===== src/rtl/hmi_pkg_rx_pkg.sv =====
// hmi_pkg_defs: shared definitions for the HMI packet receiver.
//   - hmi_state_e : receiver FSM state encoding (3 bits)
//   - *_DEF       : default frame parameters (header bytes, capacity, timeout)
//   - idx_w()     : index width helper that never returns zero
package hmi_pkg_defs;

    typedef enum logic [2:0] {
        S_HUNT1 = 3'd0,
        S_HUNT2 = 3'd1,
        S_LEN   = 3'd2,
        S_DATA  = 3'd3,
        S_CHK   = 3'd4,
        S_PLAY  = 3'd5,
        S_END   = 3'd6
    } hmi_state_e;

    localparam int           MAX_WORDS_DEF  = 16;
    localparam int           TIMEOUT_US_DEF = 2000;
    localparam logic [7:0]   HDR0_DEF       = 8'hAA;
    localparam logic [7:0]   HDR1_DEF       = 8'h55;

    // Width of an index addressing n entries; at least 1 bit.
    function automatic int idx_w(input int n);
        return (n > 1) ? $clog2(n) : 1;
    endfunction

    localparam int WORD_IDX_W_DEF = idx_w(MAX_WORDS_DEF);
    localparam int LEN_W_DEF      = $clog2(MAX_WORDS_DEF + 1);
    localparam int TMO_W_DEF      = $clog2(TIMEOUT_US_DEF + 1);

endpackage


===== src/rtl/hmi_pkg_buf.sv =====
// hmi_pkg_buf: DEPTH x 16 register file holding one packet payload.
// Ports:
//   clk    - clock
//   we     - synchronous write enable
//   waddr  - write word address
//   wdata  - write word
//   raddr  - combinational read address
//   rdata  - combinational read data
// Contents are not reset; the receiver only reads words it has written
// for the current frame.
module hmi_pkg_buf #(
    parameter int DEPTH = 16,
    parameter int AW    = 4
) (
    input  logic          clk,
    input  logic          we,
    input  logic [AW-1:0] waddr,
    input  logic [15:0]   wdata,
    input  logic [AW-1:0] raddr,
    output logic [15:0]   rdata
);

    logic [15:0] mem_q [DEPTH];

    always_ff @(posedge clk) begin
        if (we) begin
            mem_q[waddr] <= wdata;
        end
    end

    assign rdata = mem_q[raddr];

endmodule


===== src/rtl/hmi_pkg_rx.sv =====
// hmi_pkg_rx: parses a UART byte stream into checksummed 16-bit word packets.
// Frame: HDR0, HDR1, LEN, 2*LEN payload bytes (MSB first per word), CHK where
// CHK = (LEN + sum of payload bytes) mod 256. The whole payload is buffered
// and only replayed once CHK matches, so bad frames never reach the consumer.
// Ports:
//   clk_sys   - system clock
//   rst_n     - synchronous active-low reset
//   pluse_us  - 1 us tick used for the inter-byte timeout
//   rx_data   - received byte, valid when rx_vld=1
//   rx_vld    - byte strobe
//   pkg_data  - packet word (0 when pkg_vld=0)
//   pkg_vld   - word strobe, high for LEN consecutive cycles
//   pkg_frm   - packet envelope, high for LEN+1 cycles
//   err_cnt   - saturating count of dropped frames/bytes
module hmi_pkg_rx
    import hmi_pkg_defs::*;
#(
    parameter int         MAX_WORDS  = MAX_WORDS_DEF,
    parameter int         TIMEOUT_US = TIMEOUT_US_DEF,
    parameter logic [7:0] HDR0       = HDR0_DEF,
    parameter logic [7:0] HDR1       = HDR1_DEF
) (
    input  logic        clk_sys,
    input  logic        rst_n,
    input  logic        pluse_us,
    input  logic [7:0]  rx_data,
    input  logic        rx_vld,
    output logic [15:0] pkg_data,
    output logic        pkg_vld,
    output logic        pkg_frm,
    output logic [7:0]  err_cnt
);

    localparam int IW = idx_w(MAX_WORDS);          // word index width
    localparam int LW = $clog2(MAX_WORDS + 1);     // holds 0..MAX_WORDS
    localparam int TW = $clog2(TIMEOUT_US + 1);    // gap counter width
    localparam logic [TW-1:0] GAP_LAST = TW'(TIMEOUT_US - 1);

    hmi_state_e    state_q,    state_d;
    logic [LW-1:0] len_q,      len_d;
    logic [7:0]    sum_q,      sum_d;
    logic [LW:0]   byte_idx_q, byte_idx_d;   // 0 .. 2*MAX_WORDS-1
    logic [7:0]    hi_q,       hi_d;
    logic [IW-1:0] rd_idx_q,   rd_idx_d;
    logic [TW-1:0] gap_q,      gap_d;
    logic [15:0]   pkg_data_q, pkg_data_d;
    logic          pkg_vld_q,  pkg_vld_d;
    logic          pkg_frm_q,  pkg_frm_d;
    logic [7:0]    err_q,      err_d;

    logic          err_inc;
    logic          buf_we;
    logic [15:0]   buf_rdata;
    logic [LW:0]   last_byte_idx;
    logic          len_ok;

    assign last_byte_idx = {len_q, 1'b0} - (LW+1)'(1);
    assign len_ok        = (int'(rx_data) >= 1) && (int'(rx_data) <= MAX_WORDS);

    hmi_pkg_buf #(
        .DEPTH (MAX_WORDS),
        .AW    (IW)
    ) u_buf (
        .clk   (clk_sys),
        .we    (buf_we),
        .waddr (byte_idx_q[IW:1]),
        .wdata ({hi_q, rx_data}),
        .raddr (rd_idx_q),
        .rdata (buf_rdata)
    );

    always_comb begin
        state_d    = state_q;
        len_d      = len_q;
        sum_d      = sum_q;
        byte_idx_d = byte_idx_q;
        hi_d       = hi_q;
        rd_idx_d   = rd_idx_q;
        gap_d      = gap_q;
        err_inc    = 1'b0;
        buf_we     = 1'b0;
        pkg_data_d = 16'h0;
        pkg_vld_d  = 1'b0;
        pkg_frm_d  = 1'b0;

        case (state_q)
            S_HUNT1: begin
                gap_d = '0;
                if (rx_vld && rx_data == HDR0) begin
                    state_d = S_HUNT2;
                end
            end

            S_HUNT2, S_LEN, S_DATA, S_CHK: begin
                // A byte arriving on the timeout tick wins over the abort.
                if (rx_vld) begin
                    gap_d = '0;
                    case (state_q)
                        S_HUNT2: begin
                            if (rx_data == HDR1) begin
                                state_d = S_LEN;
                            end else if (rx_data != HDR0) begin
                                state_d = S_HUNT1;
                            end
                        end
                        S_LEN: begin
                            if (len_ok) begin
                                state_d    = S_DATA;
                                len_d      = LW'(rx_data);
                                sum_d      = rx_data;
                                byte_idx_d = '0;
                            end else begin
                                err_inc = 1'b1;
                                state_d = S_HUNT1;
                            end
                        end
                        S_DATA: begin
                            sum_d      = sum_q + rx_data;
                            byte_idx_d = byte_idx_q + (LW+1)'(1);
                            if (byte_idx_q[0]) begin
                                buf_we = 1'b1;
                            end else begin
                                hi_d = rx_data;
                            end
                            if (byte_idx_q == last_byte_idx) begin
                                state_d = S_CHK;
                            end
                        end
                        S_CHK: begin
                            if (rx_data == sum_q) begin
                                state_d  = S_PLAY;
                                rd_idx_d = '0;
                            end else begin
                                err_inc = 1'b1;
                                state_d = S_HUNT1;
                            end
                        end
                        default: state_d = S_HUNT1;
                    endcase
                end else if (pluse_us) begin
                    if (gap_q == GAP_LAST) begin
                        err_inc = 1'b1;
                        state_d = S_HUNT1;
                        gap_d   = '0;
                    end else begin
                        gap_d = gap_q + TW'(1);
                    end
                end
            end

            S_PLAY: begin
                gap_d      = '0;
                pkg_frm_d  = 1'b1;
                pkg_vld_d  = 1'b1;
                pkg_data_d = buf_rdata;
                rd_idx_d   = rd_idx_q + IW'(1);
                if (LW'(rd_idx_q) == len_q - LW'(1)) begin
                    state_d = S_END;
                end
                // Bytes during replay are dropped without disturbing it.
                err_inc = rx_vld;
            end

            S_END: begin
                gap_d     = '0;
                pkg_frm_d = 1'b1;
                state_d   = S_HUNT1;
                err_inc   = rx_vld;
            end

            default: state_d = S_HUNT1;
        endcase

        err_d = (err_inc && err_q != 8'hFF) ? err_q + 8'd1 : err_q;
    end

    always_ff @(posedge clk_sys) begin
        if (!rst_n) begin
            state_q    <= S_HUNT1;
            len_q      <= '0;
            sum_q      <= '0;
            byte_idx_q <= '0;
            hi_q       <= '0;
            rd_idx_q   <= '0;
            gap_q      <= '0;
            pkg_data_q <= '0;
            pkg_vld_q  <= 1'b0;
            pkg_frm_q  <= 1'b0;
            err_q      <= '0;
        end else begin
            state_q    <= state_d;
            len_q      <= len_d;
            sum_q      <= sum_d;
            byte_idx_q <= byte_idx_d;
            hi_q       <= hi_d;
            rd_idx_q   <= rd_idx_d;
            gap_q      <= gap_d;
            pkg_data_q <= pkg_data_d;
            pkg_vld_q  <= pkg_vld_d;
            pkg_frm_q  <= pkg_frm_d;
            err_q      <= err_d;
        end
    end

    assign pkg_data = pkg_data_q;
    assign pkg_vld  = pkg_vld_q;
    assign pkg_frm  = pkg_frm_q;
    assign err_cnt  = err_q;

endmodule


===== config.mk =====
export PLATFORM = ihp-sg13g2
export DESIGN_NAME = hmi_pkg_rx
export DESIGN_NICKNAME = d
export VERILOG_FILES = /design/src/rtl/hmi_pkg_rx_pkg.sv /design/src/rtl/hmi_pkg_buf.sv /design/src/rtl/hmi_pkg_rx.sv
export SDC_FILE = /design/constraint.sdc
export NUM_CORES = 1
export LEC_CHECK = 0
export BUFFER_PORTS_ARGS = -buffer_cell sg13g2_buf_2
export CORE_MARGIN = 20
export CORE_UTILIZATION = 50
export CTS_BUF_LIST = sg13g2_buf_2 sg13g2_buf_4 sg13g2_buf_8
export DETAILED_ROUTE_END_ITERATION = 10
export PLACE_DENSITY = 0.74
export SLEW_MARGIN = 20
export SYNTH_ARGS = -nofsm -noshare
export SYNTH_HDL_FRONTEND = slang
export SYNTH_SLANG_ARGS = --single-unit

===== constraint.sdc =====
create_clock -name clk_sys -period 3 [get_ports clk_sys]
set_clock_uncertainty 0.15 [all_clocks]
set_input_delay 0.15 -clock clk_sys [delete_from_list [all_inputs] [get_ports clk_sys]]
set_output_delay 0.15 -clock clk_sys [all_outputs]
set_load 0.01 [all_outputs]

==> summary.txt, run 1 <==
Global route
  • Number of antenna violations at the first check in global routing: 1
  • Overall routing resource usage: 8.19%
  • Largest net degree at the start of global routing: 9
  • Total global routing overflow: 0
  • First-pass GRT wire length: 77000 um
  • Number of global-route vias before repair: 10700

Layout
  • Utilization of the core after routing: 57.2%
  • Fillers: 2892
  • Proportion of layout cells with a drive suffix above 1: 6.54%
  • Antenna cell count: 0
  • Net count reported at finish: 1673
  • Layout overhead on the synthesized area: 12.2%
  • Final Non-Filler Cells: 1667

Timing
  • Worst hold-check slack: 0.0417 ns
  • Unrepaired setup endpoints after global routing: false
  • Setup violation total in the final timing report: 0
  • Relative slew slack: 79.1%
  • Pins over their fanout limit: 0
  • Final critical delay including setup and external delays: 2.21 ns
  • Max Fclk: 453 MHz
  • Count of final hold-check violations: 0
  • Worst Max-Slew Pin Slew: 0.525 ns
  • Total negative slack: 0 ns
  • Max-slew violation total from the final report: 0
  • Final critical-path share of the clock period: 73.6%

Pwr
  • Static leakage power: 1.71 uW
  • Sequential group share of total power: 67.3%
  • Total net switching power: 1340 uW
  • Power Density: 268 nW/um^2
  • Clk network pwr share: 28.3%
  • Share of power burned in combinational logic: 4.4%
  • Sw Ratio: 15.2%
  • Peak supply drop: 9850 uV
  • Internal power consumption: 7480 uW

Min path
  • End point of the most critical hold path: sum_q[3]
  • Path category of the worst min-delay check: in2reg
  • Worst Hold Path Cells: 4
  • Origin of the worst min-delay path: rx_data[3]

Setup path
  • R2R cell count: 7
  • Critical path class: reg2reg
  • Crit start category: flop
  • Critical path endpoint category: flop
  • CP Max Fanout: 8
  • Terminus of the critical flop-to-flop path: u_buf.mem_q[5][14]
  • Cell with the largest stage delay on the worst path: sg13g2_nor2_1
  • Crit path required time: 3.03 ns
  • Cell mode on critical path: sg13g2_nor2_1
  • Arrival time at the worst endpoint: 2.24 ns
  • RR Startpoint: state_q[0]
  • Cell chain of the critical path: nor2b_2 -> nand2_2 -> nor2_1 -> nand4_1 -> nor2_1 -> buf_1 -> mux2_1
  • Reg2Reg Setup Slack: 0.79 ns
  • Peak per-stage delay on the critical path: 0.43 ns

Synth
  • Mean instance size in the synthesized netlist: 23.6 um^2
  • Top-count cell post-synth: sg13g2_dfrbpq_1
  • Most frequent cells after synthesis: 327 x sg13g2_dfrbpq_1, 272 x sg13g2_mux2_1, 74 x sg13g2_mux4_1, 71 x sg13g2_nor2_1, 69 x sg13g2_buf_1
  • Number of cells produced by synthesis: 1245
  • Sequential fraction of the synthesis area: 54.5%
  • #FFs+latches synth: 327
  • Cells taking the most area after synthesis: sg13g2_dfrbpq_1 55%, sg13g2_mux2_1 17%, sg13g2_mux4_1 9.6%, sg13g2_nor2_1 1.8%, sg13g2_buf_1 1.7%
  • Synth Flop Type: sg13g2_dfrbpq_1
  • Post-synthesis cell type with the largest combined area: sg13g2_dfrbpq_1
  • Portion of synthesized cell area occupied by the leading cell type: 54.5%
  • Yosys Warn Count: 1
  • Synth cell types: 37
  • Post-synthesis cell area: 29400 um^2

Clock tree
  • Number of H-tree levels: 3
  • Post-CTS setup buffer count: 0
  • Source-to-sink clock delay at the later pin of the worst-skew pair: 0.30 ns
  • Clock-pin slew of the registers on the worst-case setup and hold paths: 0.04 ns
  • Maximum count of clock buffers along a single path: 3
  • CTS tree: built
  • Sink count of the clock tree: 327
  • Number of hold buffers added after cts: 5
  • Clock tree root driver cell: sg13g2_buf_8
  • Number of cells upsized or downsized after cts: 0
  • CTS Buf Count: 50

Routing
  • Amount of wire on Metal4 after detailed routing: 1070 um
  • Number of DRC markers in iteration 0: 438
  • Final routed wire length divided by cell count: 30.0 um
  • DRC errors left: 0
  • Total iterations of the first detailed-routing run: 5
  • Ratio of routed vias to standard cells: 6.05
  • Vias after detailed routing: 10100
  • Routed Metal2 length: 27000 um
  • Total Routed Length: 50000 um
  • Number of routed nets with antenna violations: 0
  • Metal3 WL post-DR: 21900 um

Floorplan
  • Effective utilization at floorplan: 51.0%
  • Number of top-level pins: 38
  • Width of the chip: 282 um
  • Row count: 63
  • Num tapcells: 0
  • Y dimension of the die: 282 um
  • Die area: 79700 um^2
  • Core area: 57600 um^2

Place
  • Routability Congestion: 0.485
  • Count of buffers from port buffering: 37
  • Placed Cells: 1604
  • HPWL after DPL: 36800 um

Flow run
  • Max_cap viols: 0

Status
  • Result of the run: complete, no violations
## cell usage in the layout (no fill, tap or decap), types with 13 or more instances in the layout
cell               n
sg13g2_inv_1      24
sg13g2_mux2_1    272
sg13g2_and2_1     16
sg13g2_nor2_1     71
sg13g2_nand2_1    39
sg13g2_nor4_1     13
sg13g2_or2_1      19
sg13g2_nand3_1    19
sg13g2_dfrbpq_1  327
sg13g2_buf_8      57
sg13g2_buf_1     126
sg13g2_buf_2      43
sg13g2_o21ai_1    51
sg13g2_mux4_1     74
sg13g2_nor2b_1    18
sg13g2_xnor2_1    20
sg13g2_a22oi_1    15
sg13g2_nor3_1     18
sg13g2_tiehi     327
sg13g2_nand2b_1   14
sg13g2_a21oi_1    37
## critical path: cells and delay by family (launching register included)
kind / cells / cell delay (ns)
DFF: 1 / 0.22
buffers and inverters: 1 / 0.30
muxes: 1 / 0.21
and+or+nand+nor: 5 / 1.21
## through the flow
stage	total power [uW]	area (um^2)	setup WS, ns
2_1_floorplan	6310	31700	1.48
3_3_place_gp	6370	31500	0.879
3_5_place_dp	6370	31500	0.795
4_1_cts	8840	33000	0.789
5_1_grt	9050	33000	0.614
6_report	8820	33000	0.791
## cell families (layout without fill, tap and decap cells)
logic type | after synthesis | in the layout | share of synthesized area, %
other cells | 1 | 327 | 0.0247
buf+inv | 160 | 256 | 5.62
xor+xnor | 30 | 30 | 1.48
mux | 346 | 346 | 26.4
simple gates | 263 | 263 | 7.95
compound gates | 118 | 118 | 3.98
flops | 327 | 327 | 54.5
## sequential cells by signal (all words and copies together) (netlist names), 3 cells and up
| name | count |
|---|---|
| len_q | 5 |
| hi_q | 8 |
| sum_q | 8 |
| byte_idx_q | 6 |
| rd_idx_q | 4 |
| state_q | 3 |
| u_buf.mem_q | 256 |
| err_cnt | 8 |
| pkg_data | 16 |
| gap_q | 11 |
## per-layer routing
layer | GRT usage (%) | share of wire, % | vias to the layer above
Metal1 | - | - | 5296
Metal2 | 20.6 | 54 | 4606
Metal3 | 13.0 | 44 | 188
Metal4 | 0 | 2.1 | 3
Metal5 | 0 | 0.052 | -
## final cells by class
cell class | instances | area (um^2) | area share, %
Sequential cell | 327 | 16000 | 48.6
Multi-Input combinational cell | 757 | 11700 | 35.5
Tie cell | 327 | 2370 | 7.20
Timing Repair Buffer | 175 | 1400 | 4.25
Clock buffer | 57 | 1340 | 4.08
Inverter | 23 | 125 | 0.380
Clock inverter | 1 | 5.44 | 0.0165
## how the worst max path moves through the flow
| stage | end | slack, ns | startpoint | cells after the start |
|---|---|---|---|---|
| floorplan | u_buf.mem_q[15][5] | 1.48 | state_q[0] | 11 |
| global placement | u_buf.mem_q[9][10] | 0.88 | state_q[0] | 7 |
| detailed placement | u_buf.mem_q[5][14] | 0.80 | state_q[0] | 7 |
| CTS | u_buf.mem_q[9][12] | 0.79 | state_q[0] | 7 |
| global route | u_buf.mem_q[5][10] | 0.61 | state_q[0] | 7 |
| finish | u_buf.mem_q[5][14] | 0.79 | state_q[0] | 7 |
## power by group through the flow
stage | combinational, uW | clock [uW] | sequential [uW]
floorplan | 312 | 0 | 5990
global placement | 371 | 0 | 6000
detailed placement | 372 | 0 | 6000
CTS | 378 | 2520 | 5940
global route | 423 | 2690 | 5930
finish | 386 | 2500 | 5940
(Power assumes the default switching activity.)
==> run 2: changes to the inputs <==
--- a/config.mk
+++ b/config.mk
@@ -10,7 +10,7 @@
 export CORE_UTILIZATION = 50
 export CTS_BUF_LIST = sg13g2_buf_2 sg13g2_buf_4 sg13g2_buf_8
 export DETAILED_ROUTE_END_ITERATION = 10
-export PLACE_DENSITY = 0.74
+export PLACE_DENSITY = 0.76
 export SLEW_MARGIN = 20
 export SYNTH_ARGS = -nofsm -noshare
 export SYNTH_HDL_FRONTEND = slang
==> constraint.sdc (replaced) <==
create_clock -name clk_sys -period 2.03 [get_ports clk_sys]
set_clock_uncertainty 0.15 [all_clocks]
set_input_delay 0.1015 -clock clk_sys [delete_from_list [all_inputs] [get_ports clk_sys]]
set_output_delay 0.1015 -clock clk_sys [all_outputs]
set_load 0.01 [all_outputs]
==> run 2 against run 1 <==
  * Maximum frequency rose by 16%
  * Routed wire length fell by 1.1%
  * Non-clock buffer count is 34 higher
  * Critical path depth unchanged
  * Largest cell class unchanged
  * Largest power group unchanged
==> summary.txt, run 2 (synthesized netlist as in run 1, its figures left out) <==
Place
  • HPWL after DPL: 37500 um (was 36800 um)
  • Routability Congestion: 0.486 (was 0.485)
  • Total cell area at the placement stage: 31900 um^2 (was 31500 um^2)
  • Count of buffers from port buffering: 37 (unchanged)
  • Placed Cells: 1633 (was 1604)

Global route
  • Overall routing resource usage: 7.94% (was 8.19%)
  • Total global routing overflow: 0 (unchanged)
  • Number of global-route vias before repair: 10900 (was 10700)
  • Number of antenna violations at the first check in global routing: 0 (was 1)
  • First-pass GRT wire length: 76100 um (was 77000 um)
  • Largest net degree at the start of global routing: 9 (unchanged)

Timing
  • Setup violation total in the final timing report: 0 (unchanged)
  • Relative slew slack: 78.1% (was 79.1%)
  • Final critical-path share of the clock period: 94.0% (was 73.6%)
  • Final critical delay including setup and external delays: 1.91 ns (was 2.21 ns)
  • Max Fclk: 524 MHz (was 453 MHz)
  • Count of final hold-check violations: 0 (unchanged)
  • Worst Max-Slew Pin Slew: 0.549 ns (was 0.525 ns)
  • Unrepaired setup endpoints after global routing: false (unchanged)
  • Max-slew violation total from the final report: 0 (unchanged)
  • Total negative slack: 0 ns (unchanged)
  • Pins over their fanout limit: 0 (unchanged)
  • Worst hold-check slack: 0.0290 ns (was 0.0417 ns)

Layout
  • Proportion of layout cells with a drive suffix above 1: 7.64% (was 6.54%)
  • Net count reported at finish: 1707 (was 1673)
  • Antenna cell count: 0 (unchanged)
  • Largest Register: u_buf.mem_q (unchanged)
  • Flip-flop count of the largest register, all copies and words added: 256 (unchanged)
  • Layout overhead on the synthesized area: 13.6% (was 12.2%)
  • Fin area: 33400 um^2 (was 33000 um^2)
  • Most frequent cells in the layout: 327 x sg13g2_dfrbpq_1, 327 x sg13g2_tiehi, 272 x sg13g2_mux2_1, 135 x sg13g2_buf_1, 74 x sg13g2_mux4_1 (was 327 x sg13g2_dfrbpq_1, 327 x sg13g2_tiehi, 272 x sg13g2_mux2_1, 126 x sg13g2_buf_1, 74 x sg13g2_mux4_1)
  • Final Non-Filler Cells: 1701 (was 1667)

Floorplan
  • Row count: 63 (unchanged)
  • Number of top-level pins: 38 (unchanged)
  • Effective utilization at floorplan: 51.0% (unchanged)
  • Y dimension of the die: 282 um (unchanged)
  • Width of the chip: 282 um (unchanged)
  • Num tapcells: 0 (unchanged)
  • Core area: 57600 um^2 (unchanged)
  • Die area: 79700 um^2 (unchanged)

Setup path
  • Arrival time at the worst endpoint: 1.92 ns (was 2.24 ns)
  • Crit path required time: 2.05 ns (was 3.03 ns)
  • Top cell family by delay on the critical path: simple AND/OR/NAND/NOR gates (unchanged)
  • Peak per-stage delay on the critical path: 0.45 ns (was 0.43 ns)
  • Cell chain of the critical path: nor2b_2 -> and2_1 -> nand2_2 -> or2_1 -> nor2_1 -> buf_8 -> mux2_1 (was nor2b_2 -> nand2_2 -> nor2_1 -> nand4_1 -> nor2_1 -> buf_1 -> mux2_1)
  • Crit start category: flop (unchanged)
  • Count of buffering cells on the critical path with inverters included: 1 (unchanged)
  • Critical path class: reg2reg (unchanged)
  • CP Max Fanout: 7 (was 8)
  • Critical path endpoint category: flop (unchanged)
  • Cell with the largest stage delay on the worst path: sg13g2_nor2_1 (unchanged)

Min path
  • Path category of the worst min-delay check: in2reg (unchanged)

Routing
  • Ratio of routed vias to standard cells: 6.02 (was 6.05)
  • Amount of wire on Metal4 after detailed routing: 1050 um (was 1070 um)
  • Metal3 WL post-DR: 21700 um (was 21900 um)
  • DRC errors left: 0 (unchanged)
  • Number of routed nets with antenna violations: 0 (unchanged)
  • Total Routed Length: 49500 um (was 50000 um)
  • Number of DRC markers in iteration 0: 500 (was 438)
  • Vias after detailed routing: 10200 (was 10100)
  • Final routed wire length divided by cell count: 29.1 um (was 30.0 um)
  • Routed Metal2 length: 26700 um (was 27000 um)
  • Total iterations of the first detailed-routing run: 4 (was 5)

Clock tree
  • Number of H-tree levels: 3 (unchanged)
  • Clock-pin slew of the registers on the worst-case setup and hold paths: 0.04 ns (about the same)
  • CTS tree: built (unchanged)
  • Maximum count of clock buffers along a single path: 3 (unchanged)
  • Clock tree root driver cell: sg13g2_buf_8 (unchanged)
  • Number of cells upsized or downsized after cts: 0 (unchanged)
  • Sink count of the clock tree: 327 (unchanged)
  • Source-to-sink clock delay at the later pin of the worst-skew pair: 0.29 ns (was 0.30 ns)
  • CTS Buf Count: 50 (unchanged)

Flow run
  • Max_cap viols: 0 (unchanged)

Pwr
  • Peak supply drop: 10400 uV (was 9850 uV)
  • Static leakage power: 1.70 uW (was 1.71 uW)
  • Power Density: 391 nW/um^2 (was 268 nW/um^2)

Status
  • Result of the run: complete, no violations (unchanged)
run 2: tightest hold or removal path, cell delays in order:
cell and delay, ns:
sg13g2_buf_2 0.09, sg13g2_buf_1 0.12, sg13g2_nand2_1 0.05, sg13g2_a21oi_1 0.06
run 2: layer usage:
layer	share of wire [%]	GRT usage, %
Metal2	54	19.5
Metal3	44	12.8
Metal4	2.1	0.199
Metal5	0	0
run 2: power by group:
group | total (uW) | internal (uW) | switching (uW)
sequential | 8780 | 8750 | 28.4
clock | 3680 | 2070 | 1610
combinational | 589 | 245 | 343
total | 13000 | 11100 | 1980
run 2: timing repair:
action / 4_1_cts / 5_1_grt
hold buffers: 9 / 0
setup buffers: 0 / 1
hold endpoints to repair: 15 / 0
setup endpoints to repair: 0 / 17
run 2: per-stage QoR:
step	setup slack, ns	util, %	total power, uW
final	0.122	57.9	13000
after global routing	0.0324	57.9	13300
after CTS	0.0963	57.9	13100
after detailed placement	0.117	55.3	9430
after global placement	0.159	55.3	9420
after floorplan	0.513	-	9320
run 2: worst paths after layout:
kind | startpoint | endpoint | slack [ns] | cells past startpoint
max | state_q[0] | u_buf.mem_q[15][7] | 0.12 | 7
min | rx_data[0] | hi_q[0] | 0.03 | 4
max reg2reg | state_q[0] | u_buf.mem_q[15][7] | 0.12 | 7
min reg2reg | err_cnt[7] | err_cnt[7] | 0.15 | 2
run 2: cell type report:
cell class	count	area, um^2
repair buffers	209	1820
fillers	2847	24200
flip-flops and latches	327	16000
multi-input cells	757	11700
inverters	23	125
clock buffers	57	1340
tie cells	327	2370
clock inverters	1	5.44
==> run 3: changes to the inputs <==
--- a/config.mk
+++ b/config.mk
@@ -5,12 +5,13 @@
 export SDC_FILE = /design/constraint.sdc
 export NUM_CORES = 1
 export LEC_CHECK = 0
+export ABC_AREA = 1
 export BUFFER_PORTS_ARGS = -buffer_cell sg13g2_buf_2
 export CORE_MARGIN = 20
 export CORE_UTILIZATION = 50
 export CTS_BUF_LIST = sg13g2_buf_2 sg13g2_buf_4 sg13g2_buf_8
 export DETAILED_ROUTE_END_ITERATION = 10
-export PLACE_DENSITY = 0.76
+export PLACE_DENSITY = 0.77
 export SLEW_MARGIN = 20
 export SYNTH_ARGS = -nofsm -noshare
 export SYNTH_HDL_FRONTEND = slang
==> run 3 against run 2 <==
  * First-iteration DRC count up 40%
  * Maximum frequency up 0.35%
  * Global-route usage up 1.7 points
  * Cell area down 2.5%
  * Critical endpoint is now u_buf.mem_q[1][11]
==> summary.txt, run 3 <==
Floorplan
  • Number of top-level pins: 38 (unchanged)
  • Y dimension of the die: 276 um (was 282 um)
  • Row count: 61 (was 63)
  • Num tapcells: 0 (unchanged)
  • Effective utilization at floorplan: 51.3% (was 51.0%)
  • Die area: 76400 um^2 (was 79700 um^2)
  • Core area: 54500 um^2 (was 57600 um^2)
  • Width of the chip: 276 um (was 282 um)

Layout
  • Most frequent cells in the layout: 349 x sg13g2_o21ai_1, 327 x sg13g2_dfrbpq_1, 327 x sg13g2_tiehi, 289 x sg13g2_nand2_1, 225 x sg13g2_nor2_1 (was 327 x sg13g2_dfrbpq_1, 327 x sg13g2_tiehi, 272 x sg13g2_mux2_1, 135 x sg13g2_buf_1, 74 x sg13g2_mux4_1)
  • Fillers: 2912 (was 2847)
  • Most common cell after layout, fill and taps aside: sg13g2_o21ai_1
  • Net count reported at finish: 2238 (was 1707)
  • Largest Register: u_buf.mem_q (unchanged)
  • Flip-flop count of the largest register, all copies and words added: 256 (unchanged)
  • Fin area: 32500 um^2 (was 33400 um^2)
  • Final Non-Filler Cells: 2232 (was 1701)
  • Layout overhead on the synthesized area: 16.4% (was 13.6%)
  • Proportion of layout cells with a drive suffix above 1: 6.77% (was 7.64%)
  • Utilization of the core after routing: 59.8% (was 57.9%)
  • Antenna cell count: 0 (unchanged)

Status
  • Result of the run: complete, no violations (unchanged)

Setup path
  • Critical path endpoint category: flop (unchanged)
  • Crit start category: flop (unchanged)
  • Critical path class: reg2reg (unchanged)
  • Crit path required time: 2.03 ns (was 2.05 ns)
  • Arrival time at the worst endpoint: 1.90 ns (was 1.92 ns)
  • CP Max Fanout: 8 (was 7)

Synth
  • Synthesized-area fraction occupied by xor and xnor cells: 1.04% (was 1.48%)
  • Largest family of logic cells by synthesized area: simple AND/OR/NAND/NOR gates (was multiplexers)
  • Mux cell area share after synthesis: 0% (was 26.4%)
  • Mean instance size in the synthesized netlist: 16.1 um^2 (was 23.6 um^2)
  • Cells taking the most area after synthesis: sg13g2_dfrbpq_1 57%, sg13g2_o21ai_1 11%, sg13g2_nand2_1 7.5%, sg13g2_nor2_1 5.8%, sg13g2_a21oi_1 2.7% (was sg13g2_dfrbpq_1 55%, sg13g2_mux2_1 17%, sg13g2_mux4_1 9.6%, sg13g2_nor2_1 1.8%, sg13g2_buf_1 1.7%)
  • Number of cells produced by synthesis: 1736 (was 1245)
  • Sequential fraction of the synthesis area: 57.3% (was 54.5%)
  • Portion of synthesized cell area occupied by the leading cell type: 57.3% (was 54.5%)
  • Yosys Warn Count: 1 (unchanged)
  • Post-synthesis cell area: 28000 um^2 (was 29400 um^2)
  • #FFs+latches synth: 327 (unchanged)
  • Synth Flop Type: sg13g2_dfrbpq_1 (unchanged)
  • Top-count cell post-synth: sg13g2_o21ai_1 (was sg13g2_dfrbpq_1)
  • Post-synthesis cell type with the largest combined area: sg13g2_dfrbpq_1 (unchanged)
  • Most frequent cells after synthesis: 349 x sg13g2_o21ai_1, 327 x sg13g2_dfrbpq_1, 289 x sg13g2_nand2_1, 225 x sg13g2_nor2_1, 93 x sg13g2_buf_1 (was 327 x sg13g2_dfrbpq_1, 272 x sg13g2_mux2_1, 74 x sg13g2_mux4_1, 71 x sg13g2_nor2_1, 69 x sg13g2_buf_1)
  • Synthesized-area fraction occupied by ao, oa, aoi and oai cells: 14.3% (was 3.98%)
  • Simple-gate share of the synthesized area: 21.3% (was 7.95%)
  • Synth cell types: 32 (was 37)

Timing
  • Setup violation total in the final timing report: 0 (unchanged)
  • Max-slew violation total from the final report: 0 (unchanged)
  • Count of final hold-check violations: 0 (unchanged)
  • Final critical-path share of the clock period: 93.7% (was 94.0%)
  • Final critical delay including setup and external delays: 1.90 ns (was 1.91 ns)
  • Pins over their fanout limit: 0 (unchanged)
  • Max Fclk: 526 MHz (was 524 MHz)
  • Worst Max-Slew Pin Slew: 0.327 ns (was 0.549 ns)
  • Relative slew slack: 87.0% (was 78.1%)
  • Unrepaired setup endpoints after global routing: false (unchanged)
  • Total negative slack: 0 ns (unchanged)

Place
  • Placed Cells: 2158 (was 1633)
  • Total cell area at the placement stage: 31000 um^2 (was 31900 um^2)
  • HPWL after DPL: 43100 um (was 37500 um)
  • Routability Congestion: 0.497 (was 0.486)
  • Count of buffers from port buffering: 37 (unchanged)

Clock tree
  • CTS Buf Count: 50 (unchanged)
  • CTS tree: built (unchanged)
  • Clock-pin slew of the registers on the worst-case setup and hold paths: 0.03 ns (was 0.04 ns)
  • Clock tree root driver cell: sg13g2_buf_8 (unchanged)
  • Sink count of the clock tree: 327 (unchanged)
  • Maximum count of clock buffers along a single path: 3 (unchanged)
  • Number of H-tree levels: 3 (unchanged)
  • Source-to-sink clock delay at the later pin of the worst-skew pair: 0.30 ns (was 0.29 ns)

Global route
  • Overall routing resource usage: 9.64% (was 7.94%)
  • Number of antenna violations at the first check in global routing: 0 (unchanged)
  • Total global routing overflow: 0 (unchanged)
  • Number of global-route vias before repair: 13100 (was 10900)
  • Largest net degree at the start of global routing: 9 (unchanged)
  • First-pass GRT wire length: 88100 um (was 76100 um)

Pwr
  • Static leakage power: 1.51 uW (was 1.70 uW)
  • Peak supply drop: 4620 uV (was 10400 uV)
  • Total power: 13300 uW (was 13000 uW)
  • Power Density: 410 nW/um^2 (was 391 nW/um^2)

Routing
  • Final routed wire length divided by cell count: 25.5 um (was 29.1 um)
  • DRC errors left: 0 (unchanged)
  • Ratio of routed vias to standard cells: 5.86 (was 6.02)
  • Total Routed Length: 57000 um (was 49500 um)
  • Number of DRC markers in iteration 0: 700 (was 500)
  • Number of routed nets with antenna violations: 0 (unchanged)
  • Vias after detailed routing: 13100 (was 10200)
  • Total iterations of the first detailed-routing run: 5 (was 4)

Min path
  • Path category of the worst min-delay check: reg2reg (was in2reg)

Flow run
  • Max_cap viols: 0 (unchanged)
==> run 3: changes by cell type after synthesis, sizes merged, moves of 47 or more <==
cell / delta
nor2: +158
mux4: -74
o21ai: +298
nand2: +260
inv: +57
mux2: -272
nor4: +47
a21oi: +48
==> run 3: kinds of logic after synthesis <==
| logic type | after synthesis |
|---|---|
| flops | 327 |
| other cells | 1 |
| buf+inv | 217 |
| compound gates | 438 |
| xor+xnor | 20 |
| simple gates | 733 |
==> run 3: routing by layer <==
layer	part of all wire, %	vias to the layer above	GRT usage [%]	wire length [um]
Metal5	0.0070	-	0	4
Metal4	4.8	2	0.449	2710
Metal3	44	404	15.4	25300
Metal2	51	5969	23.6	29000
Metal1	-	6708	-	-
==> run 3: worst max-delay path: stages (launching register included) <==
cell and delay, ns:
sg13g2_dfrbpq_1 0.23, sg13g2_nand2_2 0.10, sg13g2_nor2_2 0.08, sg13g2_inv_2 0.07
sg13g2_nor2_2 0.16, sg13g2_inv_4 0.08, sg13g2_nor2_2 0.11, sg13g2_and3_1 0.21
sg13g2_nand2_2 0.21, sg13g2_buf_1 0.21, sg13g2_o21ai_1 0.15
==> run 3: path summary, 6_finish.rpt <==
check	end	slack, ns	cells after the start	startpoint
setup / recovery	u_buf.mem_q[1][11]	0.13	10	state_q[1]
setup reg to reg	u_buf.mem_q[1][11]	0.13	10	state_q[1]
hold reg to reg	u_buf.mem_q[11][15]	0.14	2	u_buf.mem_q[11][15]
hold / removal	u_buf.mem_q[11][15]	0.14	2	u_buf.mem_q[11][15]
==> run 3: final cells by class <==
cell class              count  area, um^2  area share, %
clock buffers              57        1340           4.13
clock inverters             1        5.44         0.0167
repair buffers            249        2110           6.50
inverters                  80         459           1.41
flip-flops and latches    327       16000           49.2
tie cells                 327        2370           7.29
multi-input cells        1191       10200           31.4
==> run 3: what timing repair did <==
| item | 4_1_cts | 5_1_grt |
|---|---|---|
| gates resized for setup | 0 | 0 |
| setup buffers | 0 | 4 |
| endpoints found under the hold margin | 31 | 0 |
| hold buffers | 12 | 0 |
| endpoints found under the setup margin | 0 | 11 |
==> run 3: per-stage QoR <==
step	setup slack (ns)	hold WS, ns
5_1_grt	0.0165	0.150
2_1_floorplan	0.593	0.115
6_report	0.128	0.140
3_5_place_dp	0.120	0.131
3_3_place_gp	0.191	0.126
4_1_cts	0.115	0.142
==> run 3: where the power goes <==
part           total (uW)  switching, uW  internal (uW)
sequential           8880           49.3           8830
combinational         760            529            231
clock                3700           1630           2070
